File: config.mk
export PLATFORM = ihp-sg13g2
export DESIGN_NAME = hazard_ctrl
export DESIGN_NICKNAME = d
export VERILOG_FILES = /design/src/rtl/hazard_ctrl_pkg.sv /design/src/rtl/hazard_ctrl_fwd_sel.sv /design/src/rtl/hazard_ctrl.sv
export SDC_FILE = /design/constraint.sdc
export NUM_CORES = 1
export LEC_CHECK = 0
export ABC_AREA = 1
export BUFFER_PORTS_ARGS = -buffer_cell sg13g2_buf_2
export CORE_AREA = 18 18 88 91
export DETAILED_ROUTE_END_ITERATION = 10
export DIE_AREA = 0 0 106 109
export GPL_TIMING_DRIVEN = 0
export HOLD_SLACK_MARGIN = 0.12
export PLACE_DENSITY = 0.86
export SKIP_CTS_REPAIR_TIMING = 1
export SLEW_MARGIN = 0
export SYNTH_ARGS = -nofsm -noshare
export SYNTH_HDL_FRONTEND = slang
export SYNTH_HIERARCHICAL = 1
export SYNTH_SLANG_ARGS = --single-unit
File: constraint.sdc
create_clock -name i_clk -period 1.4 [get_ports i_clk]
set_input_delay 0.28 -clock i_clk [delete_from_list [all_inputs] [get_ports i_clk]]
set_output_delay 0.28 -clock i_clk [all_outputs]
set_load 0.02 [all_outputs]
File: src/rtl/hazard_ctrl_pkg.sv
// Shared types for the pipeline hazard controller: FSM states, forwarding selects
// and the hard-wired zero register index.
package pipe_ctrl_pkg;

  typedef enum logic [1:0] {ST_RUN, ST_STALL, ST_FLUSH} hz_state_e;

  typedef enum logic [1:0] {
    FWD_REG = 2'b00,
    FWD_MEM = 2'b01,
    FWD_WB  = 2'b10
  } fwd_sel_e;

  localparam logic [4:0] REG_X0 = 5'd0;

endpackage

File: src/rtl/hazard_ctrl_fwd_sel.sv
// EX-stage bypass selector for one source operand.
// The MEM-stage producer is younger than the WB one, so it takes priority.
module fwd_sel
  import pipe_ctrl_pkg::*;
#(
  parameter int IDX_W = 5
) (
  input  logic [IDX_W-1:0] i_rs,
  input  logic [IDX_W-1:0] i_s3_rd,
  input  logic             i_s3_wren,
  input  logic [IDX_W-1:0] i_s4_rd,
  input  logic             i_s4_wren,
  output fwd_sel_e         o_sel
);

  logic s3_hit, s4_hit;

  // x0 is never a real producer, so it never forwards
  assign s3_hit = i_s3_wren & (i_s3_rd != IDX_W'(REG_X0)) & (i_s3_rd == i_rs);
  assign s4_hit = i_s4_wren & (i_s4_rd != IDX_W'(REG_X0)) & (i_s4_rd == i_rs);

  always_comb begin
    o_sel = FWD_REG;
    if (s3_hit)      o_sel = FWD_MEM;
    else if (s4_hit) o_sel = FWD_WB;
  end

endmodule

File: src/rtl/hazard_ctrl.sv
// Hazard/sequencing controller for the 5-stage pipeline: load-use stalls, redirect
// flushes and EX forwarding selects. Define HAZARD_PERF_EN to enable perf counters.
module hazard_ctrl
  import pipe_ctrl_pkg::*;
#(
  parameter int LU_STALL_CYC = 1,
  parameter int XLEN_IDX     = 5
) (
  input  logic                i_clk,
  input  logic                i_reset,
  input  logic [XLEN_IDX-1:0] i_s1_rs1,
  input  logic [XLEN_IDX-1:0] i_s1_rs2,
  input  logic                i_s1_use_rs1,
  input  logic                i_s1_use_rs2,
  input  logic [XLEN_IDX-1:0] i_s2_rs1,
  input  logic [XLEN_IDX-1:0] i_s2_rs2,
  input  logic [XLEN_IDX-1:0] i_s2_rd,
  input  logic                i_s2_wren,
  input  logic                i_s2_is_load,
  input  logic [XLEN_IDX-1:0] i_s3_rd,
  input  logic                i_s3_wren,
  input  logic                i_s3_pc_sel,
  input  logic [XLEN_IDX-1:0] i_s4_rd,
  input  logic                i_s4_wren,
  output logic                o_pc_en,
  output logic                o_pass_s1,
  output logic                o_pass_s2,
  output logic                o_pass_s3,
  output logic                o_pass_s4,
  output logic                o_clr_fet,
  output logic                o_clr_id,
  output logic                o_clr_ex,
  output logic                o_clr_mem,
  output logic [1:0]          o_fwd_a,
  output logic [1:0]          o_fwd_b,
  output logic [31:0]         o_stall_cnt,
  output logic [31:0]         o_flush_cnt
);

  localparam int CNT_W = 2;

  hz_state_e        state_q, state_d;
  logic [CNT_W-1:0] cnt_q, cnt_d;
  logic             lu_hit;
  logic             pc_en, pass_s1, clr_fet, clr_id, clr_ex;
  fwd_sel_e         fwd_a, fwd_b;

  assign lu_hit = i_s2_is_load & i_s2_wren & (i_s2_rd != XLEN_IDX'(REG_X0)) &
                  ((i_s1_use_rs1 & (i_s1_rs1 == i_s2_rd)) |
                   (i_s1_use_rs2 & (i_s1_rs2 == i_s2_rd)));

  always_comb begin
    state_d = state_q;
    cnt_d   = cnt_q;
    pc_en   = 1'b1;
    pass_s1 = 1'b1;
    clr_fet = 1'b0;
    clr_id  = 1'b0;
    clr_ex  = 1'b0;
    case (state_q)
      ST_RUN: begin
        if (i_s3_pc_sel) begin
          {clr_fet, clr_id, clr_ex} = 3'b111;
          state_d = ST_FLUSH;
        end else if (lu_hit) begin
          pc_en   = 1'b0;
          pass_s1 = 1'b0;
          clr_id  = 1'b1;
          cnt_d   = CNT_W'(LU_STALL_CYC - 1);
          state_d = (LU_STALL_CYC == 1) ? ST_RUN : ST_STALL;
        end
      end
      ST_STALL: begin
        if (i_s3_pc_sel) begin
          {clr_fet, clr_id, clr_ex} = 3'b111;
          cnt_d   = '0;
          state_d = ST_FLUSH;
        end else begin
          pc_en   = 1'b0;
          pass_s1 = 1'b0;
          clr_id  = 1'b1;
          cnt_d   = cnt_q - 1'b1;
          state_d = (cnt_d == '0) ? ST_RUN : ST_STALL;
        end
      end
      // S1-S3 hold bubbles here, so redirect and load-use inputs are stale
      ST_FLUSH: state_d = ST_RUN;
      default:  state_d = ST_RUN;
    endcase
    if (!i_reset) begin
      state_d = ST_RUN;
      cnt_d   = '0;
      pc_en   = 1'b0;
      pass_s1 = 1'b0;
      {clr_fet, clr_id, clr_ex} = 3'b111;
    end
  end

  always_ff @(posedge i_clk) begin
    if (!i_reset) begin
      state_q <= ST_RUN;
      cnt_q   <= '0;
    end else begin
      state_q <= state_d;
      cnt_q   <= cnt_d;
    end
  end

  fwd_sel #(.IDX_W(XLEN_IDX)) u_fwd_a (
    .i_rs      (i_s2_rs1),
    .i_s3_rd   (i_s3_rd),
    .i_s3_wren (i_s3_wren),
    .i_s4_rd   (i_s4_rd),
    .i_s4_wren (i_s4_wren),
    .o_sel     (fwd_a)
  );

  fwd_sel #(.IDX_W(XLEN_IDX)) u_fwd_b (
    .i_rs      (i_s2_rs2),
    .i_s3_rd   (i_s3_rd),
    .i_s3_wren (i_s3_wren),
    .i_s4_rd   (i_s4_rd),
    .i_s4_wren (i_s4_wren),
    .o_sel     (fwd_b)
  );

  // MEM->WB never stalls, so the back half only reacts to reset
  assign o_pc_en   = pc_en;
  assign o_pass_s1 = pass_s1;
  assign o_pass_s2 = i_reset;
  assign o_pass_s3 = i_reset;
  assign o_pass_s4 = i_reset;
  assign o_clr_fet = clr_fet;
  assign o_clr_id  = clr_id;
  assign o_clr_ex  = clr_ex;
  assign o_clr_mem = ~i_reset;
  assign o_fwd_a   = i_reset ? fwd_a : FWD_REG;
  assign o_fwd_b   = i_reset ? fwd_b : FWD_REG;

`ifdef HAZARD_PERF_EN
  logic [31:0] stall_cnt_q, stall_cnt_d;
  logic [31:0] flush_cnt_q, flush_cnt_d;
  logic        redirect;

  assign redirect = i_reset & i_s3_pc_sel & (state_q != ST_FLUSH);

  always_comb begin
    stall_cnt_d = stall_cnt_q + {31'd0, ~pc_en};
    flush_cnt_d = flush_cnt_q + {31'd0, redirect};
  end

  always_ff @(posedge i_clk) begin
    if (!i_reset) begin
      stall_cnt_q <= '0;
      flush_cnt_q <= '0;
    end else begin
      stall_cnt_q <= stall_cnt_d;
      flush_cnt_q <= flush_cnt_d;
    end
  end

  assign o_stall_cnt = stall_cnt_q;
  assign o_flush_cnt = flush_cnt_q;
`else
  assign o_stall_cnt = 32'd0;
  assign o_flush_cnt = 32'd0;
`endif

endmodule

==> qor.yml, run 1 <==
antenna_left: 0
finalHoldViolCount: 0
syn_area_sq_um: 2080
drt_first_pass_iters: 4
wl_mm: 6.31
routabilityCongestion: 0.545
synth_top_area_share: 0.248
cp_cell_sequence: "buf_2 > inv_2 > nand2_1 > nand2_1 > nor2_1 > nand3_1 > nand2_2 > nand3_1 > inv_1 > nor3_2 > buf_2 > buf_8"
maxSlewViolCount: 0
port_buffers: 56
coreArea_sq_um: 5000
total_power_w: 0.000593
tightest_slew_ps: 172
antenna_found_initial: 0
critPathSlowestCell: "nand3_1"
synth_top_cell_by_area: "buf_1"
synthToLayoutAreaGrowth_pct: 58.8
final_cells: 364
start_util: 0.416
max_slew_margin: 0.932
io_pins: 121
cp_top_family: "simple AND/OR/NAND/NOR gates"
ys_warn_count: 5
first_iter_violations: 87
cts_tree: "done"
end_kind: "output port"
drc_errors: 0
cp_max_fo: 3
clock.fmax_mhz: 733
clkSinkCount: 4
drv_fanout: 0
outcome: "completed"
yosysSeqAreaShare: 0.0943
hp-class: "reg2reg"
via_per_inst: 3.85
slowest_delay_ps: 110
htree_levels: 1
cts_buffers: 3
clk_pin_slew_ps: 30
die_w_um: 106
cts_root_buffer: "buf_4"
overflow: 0
routed-via-count: 1401
path_buf_inv: 5
avgSynthCellArea_sq_um: 8.80
rsz0062_at_grt: "true"
p_leak_nw: 123
grt_max_degree: 9
grt_pass1_vias: 1349
dp_hpwl_mm: 5.56
synth.most_common_cell: "buf_1"
ir_drop_v: 0.00116
finalCritPeriodShare: 0.975
synth_top_cells_by_area: "buf_1 (25%), nand2_1 (14%), dfrbpq_1 (9.4%)"
arrival_ps: 1090
final_nets: 410
post_drt_wl_per_cell_um: 17.3
maxCapViolCount: 0
ys_types: 25
synth_ff_type: "dfrbpq_1"
finClkSkew_ps: 0.338
fin_crit_ps: 1370
die_h_um: 109
diodes: 0
grt_pass1_wl_mm: 9.03
synthTopCellsByCount: "buf_1 (71), nand2_1 (41), inv_1 (25), nor2_1 (18), nand2_2 (11)"
crit_type: "in2out"
ys_ff_latch: 4
grt_usage: 0.0710
required_ps: 1120
row_count: 19
place_inst: 359
syn_inst: 236
num_tap_cells: 0
worstSkewPairLatency_ps: 160
p_per_area_nw_per_um2: 180
setup_viol: 0
startpoint_type: "primary input"
cts_buffer_depth: 2
fp.dieArea_sq_um: 11600
drive_above_1_share: 0.266
## layout make-up
type                       instances  area (sq um)
inverter                          33           203
multi-input combinational        126          1180
clock buffer                       3          43.5
fill                             290          1700
sequential                         4           196
timing repair buffer              59           666
buffer                            71           517
tie                               68           494
## tightest hold or removal path: stages, from the launching register on
cell,delay [ps]
dfrbpq_1,180
nand3_1,40
a21oi_1,50
## worst paths after layout
kind               startpoint       end  slack, ps  cells past startpoint
hold / removal       cnt_q[0]  cnt_q[0]        310                      2
setup / recovery  i_s1_rs1[4]   o_pc_en         30                     12
setup reg to reg   state_q[1]  cnt_q[1]        540                      5
hold reg to reg      cnt_q[0]  cnt_q[0]        310                      2
## cells by family after synthesis
family / count (synthesis) / synth area share
DFF: 4 / 0.0943
and+or+nand+nor: 99 / 0.404
buffers and inverters: 104 / 0.345
AOI/OAI and AO/OA: 16 / 0.0733
xor gates and xnor gates: 11 / 0.0769
other: 2 / 0.00699
## state kept, by name, summed over array words and instances, names as in the netlist
signal	cells
cnt_q	2
state_q	2
## routing by layer
metal   vias to the layer above  track usage  wire length (um)
Metal4                        0            0               103
Metal3                       20       0.0897              2180
Metal5                        -            0                 0
Metal1                      828            -                 -
Metal2                      553        0.207              4030
## where the power goes
group	switching (W)	total (W)	internal [W]
Sequential	0.00000132	0.000158	0.000156
Clock	0.0000364	0.000114	0.0000778
Combinational	0.000187	0.000320	0.000134
Total	0.000224	0.000593	0.000368
## cell usage in the layout (no fill, tap or decap), drive strengths merged
master,count
buf,133
tiehi,4
nand2,52
inv,33
o21ai,7
nor3,2
nor2b,3
and2,1
a22oi,2
a21oi,6
a21o,1
xnor2,8
xor2,3
nor2,25
nor4,1
tielo,64
nand2b,6
dfrbpq,4
nand3,9
## stage by stage
step | utilization | TNS, ps | hold slack (ps) | setup WS (ps) | instance area, sq um
2_1_floorplan | - | 0 | 276 | 64.6 | 2560
3_3_place_gp | 0.613 | 0 | 295 | 41.6 | 3060
3_5_place_dp | 0.615 | 0 | 301 | 20.2 | 3070
4_1_cts | 0.623 | 0 | 310 | 15.3 | 3120
5_1_grt | 0.660 | -25.6 | 324 | -25.6 | 3300
6_report | 0.660 | 0 | 309 | 34.9 | 3300
No activity file was read; power rests on OpenSTA's default activity.
==> run 2: changes to the inputs <==
--- a/config.mk
+++ b/config.mk
@@ -5,14 +5,13 @@
 export SDC_FILE = /design/constraint.sdc
 export NUM_CORES = 1
 export LEC_CHECK = 0
-export ABC_AREA = 1
 export BUFFER_PORTS_ARGS = -buffer_cell sg13g2_buf_2
-export CORE_AREA = 18 18 88 91
+export CORE_AREA = 18 18 85 88
 export DETAILED_ROUTE_END_ITERATION = 10
-export DIE_AREA = 0 0 106 109
+export DIE_AREA = 0 0 103 106
 export GPL_TIMING_DRIVEN = 0
 export HOLD_SLACK_MARGIN = 0.12
-export PLACE_DENSITY = 0.86
+export PLACE_DENSITY_LB_ADDON = 0.15
 export SKIP_CTS_REPAIR_TIMING = 1
 export SLEW_MARGIN = 0
 export SYNTH_ARGS = -nofsm -noshare
==> run 2 against run 1 <==
Compared with the run above:
- core utilization down 1.4 points
- area after synthesis down 15%
- largest power group unchanged
- critical path depth down 4
- wire length down 15%
- critical path type unchanged
- setup slack worse by 36 ps
- fmax down 2.6%
- die area down 5.5%
- count of clock-buffer cells in the layout unchanged
- register-to-register slack worse by 20 ps
- the run now ends with setup timing unresolved
- worst hold slack better by 8.1 ps
- non-clock buffer count down 1
==> qor.yml, run 2 <==
rsz0062_at_grt: "true"
synthTopCellsByCount: "buf_1 (71), xor2_1 (20), nor3_1 (8), a21oi_1 (7), o21ai_1 (7)"
finalCritPeriodShare: 1.00  # +0.0257
final_nets: 341  # -17%
synth.most_common_cell: "buf_1"
slowest_delay_ps: 140  # +30 ps
tightest_slew_ps: 173  # +1.06 ps
drv_fanout: 0  # unchanged
path_buf_inv: 3  # -2
maxSlewViolCount: 0  # unchanged
clkSinkCount: 4  # unchanged
clk_pin_slew_ps: 30  # about the same
finalHoldViolCount: 0  # unchanged
post_drt_wl_per_cell_um: 18.2  # +5.0%
reg2reg_slack_ps: 520  # -20 ps
outcome: "complete, but fails checks"
antenna_left: 0  # unchanged
ys_ff_latch: 4  # unchanged
clock.fmax_mhz: 714  # -2.6%
grt_pass1_vias: 1194  # -11%
holdPathStages: 1  # -1
syn_inst: 168  # -29%
drive_above_1_share: 0.234  # -0.0326
crit_top_cell: "buf_2"
fp.dieArea_sq_um: 10900  # -5.5%
max_slew_margin: 0.931  # about the same
synth_ff_type: "dfrbpq_1"
crit_cells: 8  # -4
routed-via-count: 1079  # -23%
dp_hpwl_mm: 4.91  # -12%
p_leak_nw: 111  # -9.9%
top_regs: "cnt_q: 2 flops, state_q: 2 flops"
fin_ws_ps: -1.13  # -36.0 ps
synth_top_area_share: 0.292  # +0.0444
diodes: 0  # unchanged
grt_pass1_wl_mm: 7.98  # -12%
multi_input_area_sq_um: 1030  # -13%
antenna_found_initial: 0  # unchanged
p_per_area_nw_per_um2: 175  # -2.5%
ys_types: 24  # -4.0%
synth_top_cell_by_area: "buf_1"
cp_max_fo: 4  # +1
rr_worst_depth: 5  # unchanged
synth_top_cells_by_area: "buf_1 (29%), xor2_1 (16%), dfrbpq_1 (11%)"
die_h_um: 106  # -2.8%
port_buffers: 56  # unchanged
finClkSkew_ps: 2.80  # +2.46 ps
cp_cell_sequence: "buf_2 > xor2_1 > nor4_2 > a22oi_1 > o21ai_1 > a21oi_2 > buf_2 > buf_8"
end_kind: "output port"
grt_max_degree: 9  # unchanged
die_w_um: 103  # -2.8%
avgSynthCellArea_sq_um: 10.5  # +19%
critPathSlowestCell: "nor4_2"
startpoint_type: "primary input"
layout_common_cells: "buf_1 (72), tielo (64), buf_2 (53), xor2_1 (20), nor3_1 (8)"
num_tap_cells: 0  # unchanged
ys_warn_count: 5  # unchanged
r2r-start: "state_q[1]"
yosysSeqAreaShare: 0.111  # +0.0169
coreArea_sq_um: 4540  # -9.2%
crit_type: "in2out"
overflow: 0  # unchanged
arrival_ps: 1120  # +30 ps
reg2reg_to: "cnt_q[1]"
drc_errors: 0  # unchanged
min_from: "state_q[1]"
io_pins: 121  # unchanged
routabilityCongestion: 0.569  # +4.4%
syn_area_sq_um: 1760  # -15%
drt_first_pass_iters: 3  # -1
fillCellCount: 277  # -4.5%
worstHoldEndpoint: "state_q[1]"
htree_levels: 1  # unchanged
mostFrequentLayoutCell: "buf_1"
synthToLayoutAreaGrowth_pct: 66.4
whs_ps: 317  # +8.08 ps
hp-class: "reg2reg"
cts_root_buffer: "buf_2"
cts_buffers: 3  # unchanged
cts_buffer_depth: 2  # unchanged
via_per_inst: 3.66  # -5.0%
utilization: 0.646  # -0.0140
seqCellArea_sq_um: 196  # unchanged
wl_mm: 5.37  # -15%
cp_top_family: "compound AO/OA/AOI/OAI gates"
grt_usage: 0.0670  # -0.00403
row_count: 18  # -1
cts_tree: "done"
required_ps: 1120  # about the same
setup_viol: 1  # +1
violations: "setup timing"
ir_drop_v: 0.000901  # -22%
fin_crit_ps: 1400  # +36.0 ps
worstSkewPairLatency_ps: 130  # -30 ps
maxCapViolCount: 0  # unchanged
start_util: 0.388  # -0.0275
first_iter_violations: 28  # -68%
==> run 2: cell types whose count changed in the layout (fill, tap and decap cells not counted), moves of 16 or more <==
cell,delta
nand2_1,-31
inv_1,-19
nor2_1,-16
nand2_2,-16
xor2_1,+17
==> run 2: how the worst max path moves through the flow <==
stage               slack (ps)       to        start
global route               -60  o_pc_en  i_s1_rs1[1]
global placement           -70  o_pc_en   i_s2_rd[0]
floorplan                   60  o_pc_en  i_s1_rs2[0]
detailed placement         -70  o_pc_en   i_s2_rd[0]
CTS                        -70  o_pc_en   i_s2_rd[0]
finish                      -1  o_pc_en   i_s2_rd[2]
==> run 2: final cells by class <==
| cell class | count | area share |
|---|---|---|
| Sequential cell | 4 | 0.0668 |
| Tie cell | 68 | 0.168 |
| Buffer | 71 | 0.176 |
| Inverter | 5 | 0.00928 |
| Multi-Input combinational cell | 86 | 0.350 |
| Clock buffer | 3 | 0.00928 |
| Timing Repair Buffer | 58 | 0.220 |
==> run 2: metrics by stage <==
step | TNS [ps] | std cells | instance area [sq um] | setup slack [ps] | power, W
4_1_cts | -103 | 294 | 2780 | -67.2 | 0.000482
3_3_place_gp | -108 | 290 | 2750 | -66.8 | 0.000413
3_5_place_dp | -96.0 | 291 | 2760 | -65.4 | 0.000414
2_1_floorplan | 0 | 234 | 2240 | 56.0 | 0.000335
5_1_grt | -88.7 | 295 | 2930 | -57.1 | 0.000551
6_report | -1.13 | 295 | 2930 | -1.13 | 0.000513
==> run 2: cells by family (layout without fill, tap and decap cells) <==
family	Yosys count	after routing	share of synthesized area
compound gates	16	16	0.0855
xor+xnor	26	26	0.214
other cells	2	68	0.00824
mux	1	1	0.0103
simple gates	43	43	0.263
buf+inv	76	137	0.308
flops	4	4	0.111
==> run 2: where the power goes <==
| group | switching [W] | internal (W) |
|---|---|---|
| Sequential | 0.00000119 | 0.000156 |
| Clock | 0.0000264 | 0.0000417 |
| Combinational | 0.000162 | 0.000125 |
| Total | 0.000190 | 0.000323 |
==> run 2: layer usage <==
layer | part of all wire | wire length, um | global-route usage
Metal5 | 0 | 0 | 0
Metal4 | 0 | 0 | 0
Metal3 | 0.40 | 2160 | 0.0999
Metal2 | 0.60 | 3210 | 0.181
==> run 3: changes to the inputs <==
--- a/config.mk
+++ b/config.mk
@@ -12,6 +12,8 @@
 export GPL_TIMING_DRIVEN = 0
 export HOLD_SLACK_MARGIN = 0.12
 export PLACE_DENSITY_LB_ADDON = 0.15
+export REMOVE_ABC_BUFFERS = 1
+export SETUP_SLACK_MARGIN = 0.4
 export SKIP_CTS_REPAIR_TIMING = 1
 export SLEW_MARGIN = 0
 export SYNTH_ARGS = -nofsm -noshare
==> run 3 against run 2 <==
Compared with the run above:
- worst hold slack gained 7.2 ps
- register-to-register slack is essentially flat
- highest routed layer is now Metal4
- fmax grew 2.2%
- largest power group unchanged
- setup slack gained 30 ps
- design area shrank 2.1%
- sequential share of layout area grew 0.14 points
- the flow now finishes without violations
- non-clock buffer count shrank 67
- core utilization shrank 1.4 points
- flip-flop and latch count is the same
- first-iteration DRC count grew 21%
==> qor.yml, run 3 (same netlist as run 2, synthesis figures left out) <==
fp.dieArea_sq_um: 10900  # unchanged
critPathSlowestCell: "nor4_2"
row_count: 18  # unchanged
grt_usage: 0.0657  # -0.00126
drt_first_pass_iters: 4  # +1
io_pins: 121  # unchanged
clock.fmax_mhz: 729  # +2.2%
final_nets: 274  # -20%
finalHoldViolCount: 0  # unchanged
htree_levels: 1  # unchanged
cts_buffer_depth: 2  # unchanged
num_tap_cells: 0  # unchanged
dr_wl_metal4_um: 189  # +189 um
mostFrequentLayoutCell: "tielo"
coreArea_sq_um: 4540  # unchanged
top_regs: "cnt_q: 2 flops, state_q: 2 flops"
grt_pass1_vias: 1055  # -12%
die_h_um: 106  # unchanged
grt_max_degree: 9  # unchanged
clk_pin_slew_ps: 30  # about the same
setup_viol: 0  # -1
fin_crit_ps: 1370  # -30.2 ps
antenna_left: 0  # unchanged
overflow: 0  # unchanged
total_power_w: 0.000530  # +3.3%
end_kind: "output port"
drv_fanout: 0  # unchanged
dp_hpwl_mm: 4.84  # -1.4%
metal3_length_mm: 1.74  # -19%
min_from: "state_q[1]"
cp_max_fo: 3  # -1
first_iter_violations: 34  # +21%
finClkSkew_ps: 0.830  # -1.97 ps
layout_common_cells: "tielo (64), buf_2 (31), xor2_1 (20), buf_8 (20), o21ai_1 (7)"
hp-class: "reg2reg"
whs_ps: 324  # +7.16 ps
port_buffers: 56  # unchanged
ir_drop_v: 0.00117  # +30%
synthToLayoutAreaGrowth_pct: 62.9
tightest_slew_ps: 164  # -8.30 ps
cts_tree: "done"
wl_metal2_mm: 3.84  # +20%
drive_above_1_share: 0.320  # +0.0863
cp_cell_sequence: "buf_8 > xor2_1 > nor4_2 > a22oi_1 > buf_4 > o21ai_1 > a21oi_2 > buf_2"
finalCritPeriodShare: 0.979  # -0.0216
crit_end: "o_pc_en"
outcome: "completed"
arrival_ps: 1090  # -30 ps
cts_root_buffer: "buf_2"
max_slew_margin: 0.934  # +0.00331
p_leak_nw: 130  # +17%
maxCapViolCount: 0  # unchanged
crit_type: "in2out"
start_util: 0.388  # unchanged
p_per_area_nw_per_um2: 185  # +5.5%
startpoint_type: "primary input"
reg2reg_slack_ps: 520  # about the same
fin_setup_tns_ps: 0  # +1.13 ps
drc_errors: 0  # unchanged
fillCellCount: 250  # -9.7%
pre_cts_ws_ps: -8.20  # +57.2 ps
grt_pass1_wl_mm: 7.65  # -4.1%
die_w_um: 103  # unchanged
cts_buffers: 3  # unchanged
antenna_found_initial: 0  # unchanged
slowest_delay_ps: 150  # about the same
post_drt_wl_per_cell_um: 25.3  # +39%
startpoint: "i_s1_rs1[1]"
diodes: 0  # unchanged
routed-via-count: 1005  # -6.9%
maxSlewViolCount: 0  # unchanged
clkSinkCount: 4  # unchanged
via_per_inst: 4.41  # +21%
rr_worst_depth: 5  # unchanged
routabilityCongestion: 0.583  # +2.5%
required_ps: 1120  # about the same
worstSkewPairLatency_ps: 140  # about the same
fin_ws_ps: 29.1  # +30.2 ps
r2r-start: "state_q[1]"
wl_mm: 5.77  # +7.5%
reg2reg_to: "cnt_q[1]"
rsz0062_at_grt: "true"
utilization: 0.632  # -0.0136
run 3: report_power, final:
group	internal, W	switching (W)	total (W)
clock network	0.0000418	0.0000295	0.0000714
registers	0.000156	0.00000129	0.000158
logic	0.000142	0.000159	0.000301
total	0.000340	0.000190	0.000530
run 3: layout make-up:
cell class / instances / area (sq um) / area share
Clock buffer: 3 / 27.2 / 0.00948
Inverter: 5 / 29.0 / 0.0101
Multi-Input combinational cell: 86 / 1040 / 0.362
Sequential cell: 4 / 196 / 0.0683
Tie cell: 68 / 494 / 0.172
Timing Repair Buffer: 62 / 1090 / 0.378
run 3: through the flow:
stage | cells | instance area (sq um)
3_5_place_dp | 220 | 2240
5_1_grt | 228 | 2870
2_1_floorplan | 163 | 1730
3_3_place_gp | 219 | 2230
6_report | 228 | 2870
4_1_cts | 223 | 2270
run 3: how the worst min path moves through the flow:
stage                 end  slack (ps)  cells after the start
4_1_cts        state_q[1]         320                      1
5_1_grt        state_q[1]         340                      1
3_3_place_gp   state_q[1]         310                      1
6_report       state_q[1]         320                      1
3_5_place_dp   state_q[1]         320                      1
2_1_floorplan  state_q[1]         280                      1
run 3: worst max-delay path, delay by kind of cell:
kind | cells | cell delay, ps
compound gates | 3 | 290
xor+xnor | 1 | 110
buf+inv | 3 | 260
simple gates | 1 | 150
run 3: routing by layer:
| metal | part of all wire | global-route usage | vias up |
|---|---|---|---|
| Metal2 | 0.67 | 0.209 | 433 |
| Metal4 | 0.033 | 0 | 0 |
| Metal1 | - | - | 538 |
| Metal3 | 0.30 | 0.0755 | 34 |
| Metal5 | 0 | 0 | - |
